[config.mk]
export PLATFORM = asap7
export DESIGN_NAME = biquad_coeff_writer
export DESIGN_NICKNAME = d
export VERILOG_FILES = /design/src/rtl/biquad_pkg.sv /design/src/rtl/biquad_coeff_writer.sv
export SDC_FILE = /design/constraint.sdc
export NUM_CORES = 1
export LEC_CHECK = 0
export BUFFER_PORTS_ARGS = -buffer_cell BUFx2_ASAP7_75t_R
export CORE_MARGIN = 2
export CORE_UTILIZATION = 25
export CORNER = TC
export CTS_CLUSTER_SIZE = 40
export DETAILED_ROUTE_END_ITERATION = 7
export PLACE_DENSITY = 0.53
export REMOVE_ABC_BUFFERS = 1
export SETUP_SLACK_MARGIN = 40.0
export SYNTH_ARGS = -nofsm -noshare
export SYNTH_HDL_FRONTEND = slang
export SYNTH_SLANG_ARGS = --single-unit
[constraint.sdc]
# times in ps, capacitances in fF
create_clock -name clk -period 660 [get_ports clk]
set_input_delay 33 -clock clk [delete_from_list [all_inputs] [get_ports clk]]
set_output_delay 33 -clock clk [all_outputs]
set_load 1 [all_outputs]
[src/rtl/biquad_pkg.sv]
// Shared definitions for the biquad coefficient writer: frame header magic,
// per-section coefficient indices and the writer state encoding.
// The CHK state only exists when COEFF_CHECKSUM_EN is defined.
package biquad_pkg;

  localparam logic [7:0] HDR_MAGIC = 8'hB2;
  localparam int COEFFS_PER_SECTION = 5;

  localparam logic [2:0] IDX_B0 = 3'd0;
  localparam logic [2:0] IDX_B1 = 3'd1;
  localparam logic [2:0] IDX_B2 = 3'd2;
  localparam logic [2:0] IDX_A1 = 3'd3;
  localparam logic [2:0] IDX_A2 = 3'(COEFFS_PER_SECTION - 1);

  typedef enum logic [2:0] {
    ST_IDLE   = 3'd0,
    ST_LOAD   = 3'd1,
`ifdef COEFF_CHECKSUM_EN
    ST_CHK    = 3'd2,
`endif
    ST_DRAIN  = 3'd3,
    ST_COMMIT = 3'd4
  } state_t;

endpackage

[src/rtl/biquad_coeff_writer.sv]
// Runtime coefficient writer for the biquad cascade. Parses a framed
// coefficient stream (header, 5*N coefficients, optional XOR checksum),
// emits one registered write strobe per coefficient into the section shadow
// banks and pulses commit once a complete, valid frame has been received.
// Optional feature macro: COEFF_CHECKSUM_EN (trailing XOR checksum word).
module biquad_coeff_writer
  import biquad_pkg::*;
#(
  parameter int SECTIONS = 4,
  parameter int BITWIDTH = 32
) (
  input  logic                clk,
  input  logic                rst,
  input  logic                s_valid,
  output logic                s_ready,
  input  logic [BITWIDTH-1:0] s_data,
  input  logic                s_last,
  output logic                cw_en,
  output logic [7:0]          cw_sec,
  output logic [2:0]          cw_idx,
  output logic [BITWIDTH-1:0] cw_data,
  output logic                commit,
  output logic                err,
  output logic                busy
);

  localparam logic [7:0] MAX_SECTIONS = 8'(SECTIONS);

  state_t r_state;
  state_t w_nextState;

  logic                r_ready;
  logic                r_cwEn;
  logic [7:0]          r_cwSec;
  logic [2:0]          r_cwIdx;
  logic [BITWIDTH-1:0] r_cwData;
  logic                r_commit;
  logic                r_err;
  logic                r_busy;

  logic [7:0]          r_secCnt;
  logic [2:0]          r_idxCnt;
  logic [7:0]          r_numSec;
`ifdef COEFF_CHECKSUM_EN
  logic [BITWIDTH-1:0] r_xor;
`endif

  logic       w_accept;
  logic [7:0] w_hdrMagic;
  logic [7:0] w_hdrCount;
  logic       w_hdrOk;
  logic       w_finalCoeff;
  logic       w_frameErr;
  logic       w_write;
  logic       w_hdrStart;
  logic       w_nextReady;
  logic       w_nextBusy;
  logic       w_nextCommit;

  assign w_accept     = s_valid & r_ready;
  assign w_hdrMagic   = s_data[BITWIDTH-1 -: 8];
  assign w_hdrCount   = s_data[7:0];
  assign w_hdrOk      = (w_hdrMagic == HDR_MAGIC) && (w_hdrCount != 8'd0) &&
                        (w_hdrCount <= MAX_SECTIONS);
  assign w_finalCoeff = (r_idxCnt == IDX_A2) && (r_secCnt == r_numSec - 8'd1);

  // State register: synchronous reset returns to IDLE, aborting any frame.
  always_ff @(posedge clk) begin
    if (rst) r_state <= ST_IDLE;
    else     r_state <= w_nextState;
  end

  // Next-state logic: frame parsing and rejection decisions per accepted word.
  always_comb begin
    w_nextState = r_state;
    w_frameErr  = 1'b0;
    case (r_state)
      ST_IDLE: begin
        if (w_accept) begin
          if (!w_hdrOk) begin
            w_frameErr  = 1'b1;
            w_nextState = s_last ? ST_IDLE : ST_DRAIN;
          end else if (s_last) begin
            w_frameErr  = 1'b1;
            w_nextState = ST_IDLE;
          end else begin
            w_nextState = ST_LOAD;
          end
        end
      end
      ST_LOAD: begin
        if (w_accept) begin
          if (w_finalCoeff) begin
`ifdef COEFF_CHECKSUM_EN
            if (s_last) begin
              w_frameErr  = 1'b1;
              w_nextState = ST_IDLE;
            end else begin
              w_nextState = ST_CHK;
            end
`else
            if (s_last) begin
              w_nextState = ST_COMMIT;
            end else begin
              w_frameErr  = 1'b1;
              w_nextState = ST_DRAIN;
            end
`endif
          end else if (s_last) begin
            w_frameErr  = 1'b1;
            w_nextState = ST_IDLE;
          end
        end
      end
`ifdef COEFF_CHECKSUM_EN
      ST_CHK: begin
        if (w_accept) begin
          if (s_last && (s_data == r_xor)) begin
            w_nextState = ST_COMMIT;
          end else begin
            w_frameErr  = 1'b1;
            w_nextState = s_last ? ST_IDLE : ST_DRAIN;
          end
        end
      end
`endif
      ST_DRAIN: begin
        if (w_accept && s_last) w_nextState = ST_IDLE;
      end
      ST_COMMIT: begin
        w_nextState = ST_IDLE;
      end
      default: begin
        w_nextState = ST_IDLE;
      end
    endcase
  end

  // Output logic: next values of the registered strobes and status flags.
  always_comb begin
    w_write      = (r_state == ST_LOAD) && w_accept;
    w_hdrStart   = (r_state == ST_IDLE) && w_accept && (w_nextState == ST_LOAD);
    w_nextCommit = (w_nextState == ST_COMMIT);
    w_nextReady  = (w_nextState != ST_COMMIT);
    w_nextBusy   = (w_nextState != ST_IDLE) && (w_nextState != ST_COMMIT);
  end

  // Registered outputs plus section/index counters and checksum accumulator.
  always_ff @(posedge clk) begin
    if (rst) begin
      r_ready  <= 1'b0;
      r_cwEn   <= 1'b0;
      r_cwSec  <= 8'd0;
      r_cwIdx  <= 3'd0;
      r_cwData <= '0;
      r_commit <= 1'b0;
      r_err    <= 1'b0;
      r_busy   <= 1'b0;
      r_secCnt <= 8'd0;
      r_idxCnt <= 3'd0;
      r_numSec <= 8'd0;
`ifdef COEFF_CHECKSUM_EN
      r_xor    <= '0;
`endif
    end else begin
      r_ready  <= w_nextReady;
      r_commit <= w_nextCommit;
      r_err    <= w_frameErr;
      r_busy   <= w_nextBusy;
      r_cwEn   <= w_write;
      if (w_hdrStart) begin
        r_numSec <= w_hdrCount;
        r_secCnt <= 8'd0;
        r_idxCnt <= IDX_B0;
`ifdef COEFF_CHECKSUM_EN
        r_xor    <= '0;
`endif
      end
      if (w_write) begin
        r_cwSec  <= r_secCnt;
        r_cwIdx  <= r_idxCnt;
        r_cwData <= s_data;
`ifdef COEFF_CHECKSUM_EN
        r_xor    <= r_xor ^ s_data;
`endif
        if (r_idxCnt == IDX_A2) begin
          r_idxCnt <= IDX_B0;
          r_secCnt <= r_secCnt + 8'd1;
        end else begin
          r_idxCnt <= r_idxCnt + 3'd1;
        end
      end
    end
  end

  assign s_ready = r_ready;
  assign cw_en   = r_cwEn;
  assign cw_sec  = r_cwSec;
  assign cw_idx  = r_cwIdx;
  assign cw_data = r_cwData;
  assign commit  = r_commit;
  assign err     = r_err;
  assign busy    = r_busy;

endmodule

[asap7_excerpts/config.mk]
# Some lines of asap7/config.mk
# A value set with ?= is a default, which the design's own settings replace.
export DONT_USE_CELLS          = *x1p*_ASAP7* *xp*_ASAP7*
export DONT_USE_CELLS          += SDF* ICG*
export IO_PLACER_H             ?= M4
export IO_PLACER_V             ?= M5
export PLACE_DENSITY ?= 0.60
export MIN_ROUTING_LAYER       ?= M2
export MIN_CLK_ROUTING_LAYER   ?= M4
export MAX_ROUTING_LAYER       ?= M7
[asap7_excerpts/tech.lef]
# Some lines of asap7/lef/asap7_tech_1x_201209.lef
LAYER M2
  TYPE ROUTING ;
  DIRECTION HORIZONTAL ;
  WIDTH 0.018 ;
  PITCH 0.045 0.036 ;
END M2
LAYER M3
  TYPE ROUTING ;
  DIRECTION VERTICAL ;
  PITCH 0.036 ;
  WIDTH 0.018 ;
END M3
LAYER M4
  TYPE ROUTING ;
  DIRECTION HORIZONTAL ;
  PITCH 0.048 ;
  WIDTH 0.024 ;
END M4
LAYER M5
  TYPE ROUTING ;
  DIRECTION VERTICAL ;
  PITCH 0.048 ;
  WIDTH 0.024 ;
END M5
LAYER M6
  TYPE ROUTING ;
  DIRECTION HORIZONTAL ;
  PITCH 0.064 ;
  WIDTH 0.032 ;
END M6
LAYER M7
  TYPE ROUTING ;
  DIRECTION VERTICAL ;
  PITCH 0.064 ;
  WIDTH 0.032 ;
  TYPE ROUTING ;
  DIRECTION VERTICAL ;
END M7
# Some lines of asap7/lef/asap7sc7p5t_28_R_1x_220121a.lef
SITE asap7sc7p5t
  CLASS CORE ;
  SIZE 0.054 BY 0.270 ;
END asap7sc7p5t
[asap7_excerpts/setRC.tcl]
# Some lines of asap7/setRC.tcl
# Resistance in kohm and capacitance in fF, per um of wire. Final timing uses extracted values instead.
set_layer_rc -layer M2 -resistance 4.62311E-02 -capacitance 1.84542E-01
set_layer_rc -layer M3 -resistance 3.63251E-02 -capacitance 1.53955E-01
set_layer_rc -layer M4 -resistance 2.03083E-02 -capacitance 1.89434E-01
set_layer_rc -layer M5 -resistance 1.93005E-02 -capacitance 1.71593E-01
set_layer_rc -layer M6 -resistance 1.18619E-02 -capacitance 1.76146E-01
set_layer_rc -layer M7 -resistance 1.25311E-02 -capacitance 1.47030E-01
set_wire_rc -signal -resistance 3.23151E-02 -capacitance 1.73323E-01
set_wire_rc -clock -resistance 5.13971E-02 -capacitance 1.44549E-01
[asap7_excerpts/cells.lib]
/* An excerpt, not the whole library; the values are those that the flow read. It holds, for a
   selection of cell families, the type with the most instances after synthesis. Some cells of the
   worst setup path after layout are included. Some of that path's arcs have their delay table, with
   only the index points near the path's slews and loads. Where several tables fit an arc's edges,
   the slowest sets its delay; tables that set no delay on this path are left out. Further tables
   are examples, with their first few index points only. Units and nominal conditions, the same in
   each file, are given once. Everything else is left out. */
/* asap7/lib/NLDM/asap7sc7p5t_AO_RVT_TT_nldm_211120.lib.gz */
library (asap7sc7p5t_AO_RVT_TT_nldm_211120) {
  delay_model : table_lookup;
  capacitive_load_unit (1,ff);
  leakage_power_unit : "1pW";
  time_unit : "1ps";
  voltage_unit : "1V";
  nom_temperature : 25;
  nom_voltage : 0.7;
  operating_conditions (PVT_0P7V_25C) {
    process : 1;
    temperature : 25;
    voltage : 0.7;
  }
  lu_table_template (delay_template_7x7_x1) {
    variable_1 : input_net_transition;
    variable_2 : total_output_net_capacitance;
  }
  cell (AO21x1_ASAP7_75t_R) {
    area : 0.08748;
    leakage_power () {
      value : 121.333;
    }
    pin (Y) {
      direction : output;
      function : "(A1 * A2) + (B)";
      timing () {
        related_pin : "B";
        timing_sense : positive_unate;
        timing_type : combinational;
        when : "(!A1 * A2)";
        cell_rise (delay_template_7x7_x1) {
          index_1 ("40, 80, 160");
          index_2 ("0.72, 1.44");
          values ( \
            "22.6296, 25.7789", \
            "28.2606, 31.4882", \
            "35.554, 38.9825" \
          );
        }
      }
    }
    pin (A1) {
      direction : input;
      capacitance : 0.556025;
    }
    pin (A2) {
      direction : input;
      capacitance : 0.57002;
    }
    pin (B) {
      direction : input;
      capacitance : 0.570737;
    }
  }
}
/* asap7/lib/NLDM/asap7sc7p5t_INVBUF_RVT_TT_nldm_220122.lib.gz */
library (asap7sc7p5t_INVBUF_RVT_TT_nldm_211120) {
  lu_table_template (delay_template_7x7_x1) {
    variable_1 : input_net_transition;
    variable_2 : total_output_net_capacitance;
  }
  cell (INVx1_ASAP7_75t_R) {
    area : 0.04374;
    leakage_power () {
      value : 51.1588;
    }
    pin (Y) {
      direction : output;
      function : "!A";
    }
    pin (A) {
      direction : input;
      capacitance : 0.619928;
    }
  }
  cell (INVx2_ASAP7_75t_R) {
    area : 0.05832;
    pin (Y) {
      direction : output;
      function : "!A";
      timing () {
        related_pin : "A";
        timing_sense : negative_unate;
        timing_type : combinational;
        cell_rise (delay_template_7x7_x1) {
          index_1 ("40, 80");
          index_2 ("2.88, 5.76");
          values ( \
            "20.0835, 27.8112", \
            "27.2426, 38.1003" \
          );
        }
      }
    }
    pin (A) {
      direction : input;
      capacitance : 1.19281;
    }
  }
}
/* asap7/lib/NLDM/asap7sc7p5t_OA_RVT_TT_nldm_211120.lib.gz */
library (asap7sc7p5t_OA_RVT_TT_nldm_211120) {
  lu_table_template (delay_template_7x7_x1) {
    variable_1 : input_net_transition;
    variable_2 : total_output_net_capacitance;
  }
  cell (OA211x2_ASAP7_75t_R) {
    area : 0.11664;
    leakage_power () {
      value : 158.446;
    }
    pin (Y) {
      direction : output;
      function : "(A1 * B * C) + (A2 * B * C)";
    }
    pin (A1) {
      direction : input;
      capacitance : 0.488092;
    }
    pin (A2) {
      direction : input;
      capacitance : 0.516908;
    }
    pin (B) {
      direction : input;
      capacitance : 0.393812;
    }
    pin (C) {
      direction : input;
      capacitance : 0.404454;
    }
  }
  cell (OA21x2_ASAP7_75t_R) {
    area : 0.10206;
    pin (Y) {
      direction : output;
      function : "(A1 * B) + (A2 * B)";
      timing () {
        related_pin : "B";
        timing_sense : positive_unate;
        timing_type : combinational;
        when : "(A1 * !A2)";
        cell_rise (delay_template_7x7_x1) {
          index_1 ("10, 20");
          index_2 ("1.44, 2.88, 5.76");
          values ( \
            "22.9436, 26.6196, 33.0126", \
            "25.2324, 28.9025, 35.2839" \
          );
        }
      }
    }
    pin (A1) {
      direction : input;
      capacitance : 0.554684;
    }
    pin (A2) {
      direction : input;
      capacitance : 0.584891;
    }
    pin (B) {
      direction : input;
      capacitance : 0.572654;
    }
  }
}
/* asap7/lib/NLDM/asap7sc7p5t_SEQ_RVT_TT_nldm_220123.lib */
library (asap7sc7p5t_SEQ_RVT_TT_nldm_220123) {
  lu_table_template (delay_template_7x7) {
    variable_1 : input_net_transition;
    variable_2 : total_output_net_capacitance;
  }
  power_lut_template (passive_power_template_7x1) {
    variable_1 : input_transition_time;
  }
  cell (DFFHQNx1_ASAP7_75t_R) {
    area : 0.2916;
    leakage_power () {
      value : 229.737;
    }
    pin (QN) {
      direction : output;
      function : "IQN";
      timing () {
        related_pin : "CLK";
        timing_sense : non_unate;
        timing_type : rising_edge;
        cell_fall (delay_template_7x7) {
          index_1 ("10, 20, 40");
          index_2 ("2.88, 5.76");
          values ( \
            "60.6831, 73.1098", \
            "63.9543, 76.3841", \
            "69.5821, 82.014" \
          );
        }
      }
    }
    pin (CLK) {
      direction : input;
      capacitance : 0.474736;
      internal_power () {
        when : "(!D * !QN)";
        fall_power (passive_power_template_7x1) {
          index_1 ("5, 10");
          values ( \
            "0.573837, 0.570405" \
          );
        }
      }
    }
    pin (D) {
      direction : input;
      capacitance : 0.558822;
    }
    ff (IQN,IQNN) {
      clocked_on : "CLK";
      next_state : "!D";
    }
  }
}
/* asap7/lib/NLDM/asap7sc7p5t_SIMPLE_RVT_TT_nldm_211120.lib.gz */
library (asap7sc7p5t_SIMPLE_RVT_TT_nldm_211120) {
  lu_table_template (delay_template_7x7_x1) {
    variable_1 : input_net_transition;
    variable_2 : total_output_net_capacitance;
  }
  cell (AND2x2_ASAP7_75t_R) {
    area : 0.08748;
    pin (Y) {
      direction : output;
      function : "(A * B)";
      timing () {
        related_pin : "B";
        timing_sense : positive_unate;
        timing_type : combinational;
        cell_rise (delay_template_7x7_x1) {
          index_1 ("160, 320");
          index_2 ("11.52, 23.04, 46.08");
          values ( \
            "66.9493, 90.0904, 136.087", \
            "78.5316, 101.355, 147.208" \
          );
        }
      }
    }
    pin (A) {
      direction : input;
      capacitance : 0.483326;
    }
    pin (B) {
      direction : input;
      capacitance : 0.526322;
    }
  }
  cell (AND5x1_ASAP7_75t_R) {
    area : 0.11664;
    pin (Y) {
      direction : output;
      function : "(A * B * C * D * E)";
      timing () {
        related_pin : "B";
        timing_sense : positive_unate;
        timing_type : combinational;
        cell_rise (delay_template_7x7_x1) {
          index_1 ("20, 40, 80");
          index_2 ("11.52, 23.04, 46.08");
          values ( \
            "84.0896, 129.775, 220.617", \
            "88.5397, 134.219, 225.105", \
            "96.1181, 141.83, 232.715" \
          );
        }
      }
    }
    pin (A) {
      direction : input;
      capacitance : 0.515454;
    }
    pin (B) {
      direction : input;
      capacitance : 0.467662;
    }
    pin (C) {
      direction : input;
      capacitance : 0.466734;
    }
    pin (D) {
      direction : input;
      capacitance : 0.468173;
    }
    pin (E) {
      direction : input;
      capacitance : 0.505024;
    }
  }
}
The excerpt's cells in the synthesized netlist:

Instances and area
* DFFHQNx1: count 68, total area 19.829 µm²
* INVx1: count 64, total area 2.799 µm²
* OA211x2: count 34, total area 3.966 µm²
* OA21x2: count 31, total area 3.164 µm²
* AO21x1: count 26, total area 2.274 µm²
* AND2x2: count 6, total area 0.525 µm²
* AND5x1: count 5, total area 0.583 µm²
* INVx2: count 1, total area 0.058 µm²
* types not in the excerpt (16): count 123, total area 12.174 µm²
* all cells: count 358, total area 45.373 µm²

Worst setup path after layout, arc by arc:

Loads are pin plus wire capacitance. Wire resistance can move a delay away from a plain table lookup.

* kind: flip-flop to flip-flop
* launch clock arrival: 62.6 ps

Arcs
* DFFHQNx1: arc CLK->QN, edge in and out rise->fall, input wire delay 0.0 ps, input slew 21.3 ps, load 4.38 fF, arc delay 70.6 ps
* INVx2: arc A->Y, edge in and out fall->rise, input wire delay 0.3 ps, input slew 46.5 ps, load 3.33 fF, arc delay 22.4 ps
* AND5x1: arc B->Y, edge in and out rise->rise, input wire delay 0.2 ps, input slew 26.5 ps, load 27.28 fF, arc delay 142.5 ps
* AND2x2: arc B->Y, edge in and out rise->rise, input wire delay 14.3 ps, input slew 264.4 ps, load 14.89 fF, arc delay 79.5 ps
* AO21x1: arc B->Y, edge in and out rise->rise, input wire delay 5.2 ps, input slew 78.0 ps, load 0.71 fF, arc delay 27.9 ps
* OA21x2: arc B->Y, edge in and out rise->rise, input wire delay 0.1 ps, input slew 14.6 ps, load 0.59 fF, arc delay 21.8 ps

* data arrival time: 447.4 ps
* data required time: 710.9 ps
* path slack: 263.5 ps

==> out/results.txt <==
crit end category - flop
CP max FO - 35
clk sink count - 68
WP data required - 711 ps
total grt overflow - 0
register share of total power - 52.7%
TNS Setup - 0 ps
DRT Pass-1 Iters - 3
Int Pwr - 185 uW
Total GRT Usage - 4.42%
outcome - finished, final reports clean
final setup vio count - 0
Final Hold Viols - 0
Layout area overhead - 25.9%
Routed WL - 1.09 mm
Hold Crit Class - in2reg
chip width - 17.5 um
ratio of cells with drive above 1 in the final layout - 51.7%
Vias/cell - 5.93
Die H - 17.5 um
antenna-violating nets left - 0
routed wl M3 - 501 um
combinational power share - 10.4%
grt M3 use - 8.75%
synthesis-stage register bit count - 68
sequential-to-total area share from yosys stat - 43.7%
Post-synth ARST share - 0%
Setup CP Type - reg2reg
clock power share - 36.9%
vias in the first global route - 3308
fmax - 2520 MHz
GRT busiest layer - M2
routing usage on M2 - 8.76%
cells along the critical path - INVx2 -> AND5x1 -> AND2x2 -> AO21x1 -> OA21x2
placer congestion estimate - 0.530
Peak VDD IR - 0.772 mV
clk root buf - BUFx4
TritonCTS clock tree - done
synth warn - 1
Slew Viols, Final - 0
core area - 177 sq um
post-route clock period utilization - 60.1%
maxcap violations - 0
Rows - 49
crit path DAT - 447 ps
Worst-path clk slew - 22 ps
Unique masters post-synth - 24
Synth Area per Inst - 0.127 sq um
Iteration-0 DRC Markers - 102
crit path max-delay cell type - AND5x1
clock tree buffer depth - 2
GR M4 Demand/Resource - 1.84%
post-DP HPWL - 787 um
peak per-stage delay on the critical path - 142 ps
M4 wire length - 80 um
Worst Setup Start Kind - flop
Mapped Area - 45.4 sq um
Worst Tran Pin Value - 264 ps
Initial Util - 25.6%
DIE AREA - 305 sq um
fin nets - 503
Power Dens Cells - 4200 nW/um^2
Final Skew - 3.71 ps
WL M2 - 431 um
slew margin rel. - 17.4%
CTS resizes - 0
CTS Buf Count - 9
# DRC - 0
Sw Ratio - 22.9%
Placed Cells - 520
port bufs - 83
drt wl/cell - 1.91 um
diode count - 0
I/O pins - 84
predominant post-synthesis flop cell - DFFHQNx1
# H-tree levels - 3
LEAKAGE - 57.5 nW
later-pin clock latency in the skew report - 63 ps
Tmin final - 396 ps
first-pass GRT wire length - 1.70 mm
Sw Pwr - 54.9 uW
RSZ-0062 raised after global routing - no
largest net degree at the start of global routing - 59
Finished Layout Cells - 570
DR vias - 3380
post-synthesis cell count - 358
==> registers in the layout, summed over array words and instances, names as in the netlist <==
| register | cells |
|---|---|
| r_secCnt | 8 |
| r_numSec | 8 |
| s_ready | 1 |
| cw_sec | 8 |
| r_idxCnt | 3 |
| err | 1 |
| r_state | 2 |
| cw_data | 32 |
| cw_idx | 3 |
| cw_en | 1 |
| busy | 1 |
==> metal layers <==
metal,share of wire [%],up-vias
M7,0,-
M6,0,0
M5,7.0,4
M4,7.3,71
M3,46,162
M2,40,1734
M1,-,1409
==> cells in the final DEF (no fill, tap or decap) <==
cell type,synthesis,routed
BUFx2,18,121
DFFHQNx1,68,68
INVx1,64,63
OA211x2,34,34
OA21x2,31,31
AO21x1,26,26
OR2x2,23,23
NAND2x1,16,16
OR3x1,13,13
AND3x1,10,10
BUFx4,0,9
NOR2x1,8,8
XNOR2x2,7,7
AND2x2,6,6
XOR2x2,6,6
AND5x1,5,5
OR4x1,5,5
AOI21x1,5,5
OAI21x1,3,3
AND4x1,3,3
INVx2,1,2
OR5x1,2,2
BUFx10,0,2
AOI221x1,1,1
AND5x2,1,1
BUFx4f,0,1
BUFx3,2,1
==> Yosys cell counts, drive strengths merged, types with 7 or more instances <==
master  instances  area [sq um]
DFFHQN         68          19.8
INV            65          2.86
OA211          34          3.97
OA21           31          3.16
AO21           26          2.27
OR2            23          2.01
BUF            20          1.49
NAND2          16          1.40
OR3            13          1.14
AND3           10         0.875
NOR2            8         0.700
XNOR2           7          1.12
==> critical path: cells and delay by family, from the launching register on <==
kind | cells | cell delay [ps]
compound gates | 2 | 50
buf+inv | 1 | 22
flops | 1 | 71
simple gates | 2 | 222
==> per-stage QoR <==
stage	utilization [%]	hold WS (ps)	power, mW	instance area (sq um)	worst slack, ps
finish	32.2	8.36	0.240	57.1	264
global placement	29.9	60.0	0.153	52.9	270
floorplan	-	27.7	0.144	43.9	314
detailed placement	29.9	60.2	0.153	52.9	267
global route	32.2	2.63	0.248	57.1	244
CTS	32.2	0.316	0.242	57.0	268
==> path summary, 6_finish.rpt <==
check	start	end	slack, ps	cells after the start
setup / recovery	busy$_SDFF_PP0_	cw_data[1]$_SDFFE_PP0P_	264	5
hold / removal	s_data[16]	cw_data[16]$_SDFFE_PP0P_	8	3
setup reg to reg	busy$_SDFF_PP0_	cw_data[1]$_SDFFE_PP0P_	264	5
hold reg to reg	r_numSec[4]$_SDFFE_PP0P_	r_numSec[4]$_SDFFE_PP0P_	60	1
==> logic make-up (layout without fill, tap and decap cells) <==
family,Yosys count,after routing,share of synthesized area [%]
AOI/OAI and AO/OA,100,100,23.2
xor gates and xnor gates,13,13,4.60
buffers and inverters,85,199,9.58
DFF,68,68,43.7
and+or+nand+nor,92,92,18.9
==> power by group through the flow <==
stage | sequential, mW | clock, mW | combinational [mW]
final | 0.126 | 0.0886 | 0.0249
after global placement | 0.132 | 0 | 0.0218
after detailed placement | 0.132 | 0 | 0.0219
after CTS | 0.126 | 0.0907 | 0.0253
after floorplan | 0.131 | 0 | 0.0124
after global routing | 0.126 | 0.0947 | 0.0265
==> final cells by class <==
| class | count | area, sq um |
|---|---|---|
| Tap cell | 98 | 2.86 |
| Multi-Input combinational cell | 205 | 21.2 |
| Sequential cell | 68 | 19.8 |
| Timing Repair Buffer | 118 | 8.62 |
| Inverter | 65 | 2.87 |
| Clock buffer | 16 | 1.74 |
| Fill cell | 851 | 120 |
==> repair_timing <==
action                                 in CTS  in global routing
hold buffers                               33                  1
setup endpoints to repair                   0                  0
setup buffers                               0                  0
endpoints found under the hold margin      37                  1
Power figures use the tool's default switching activity.
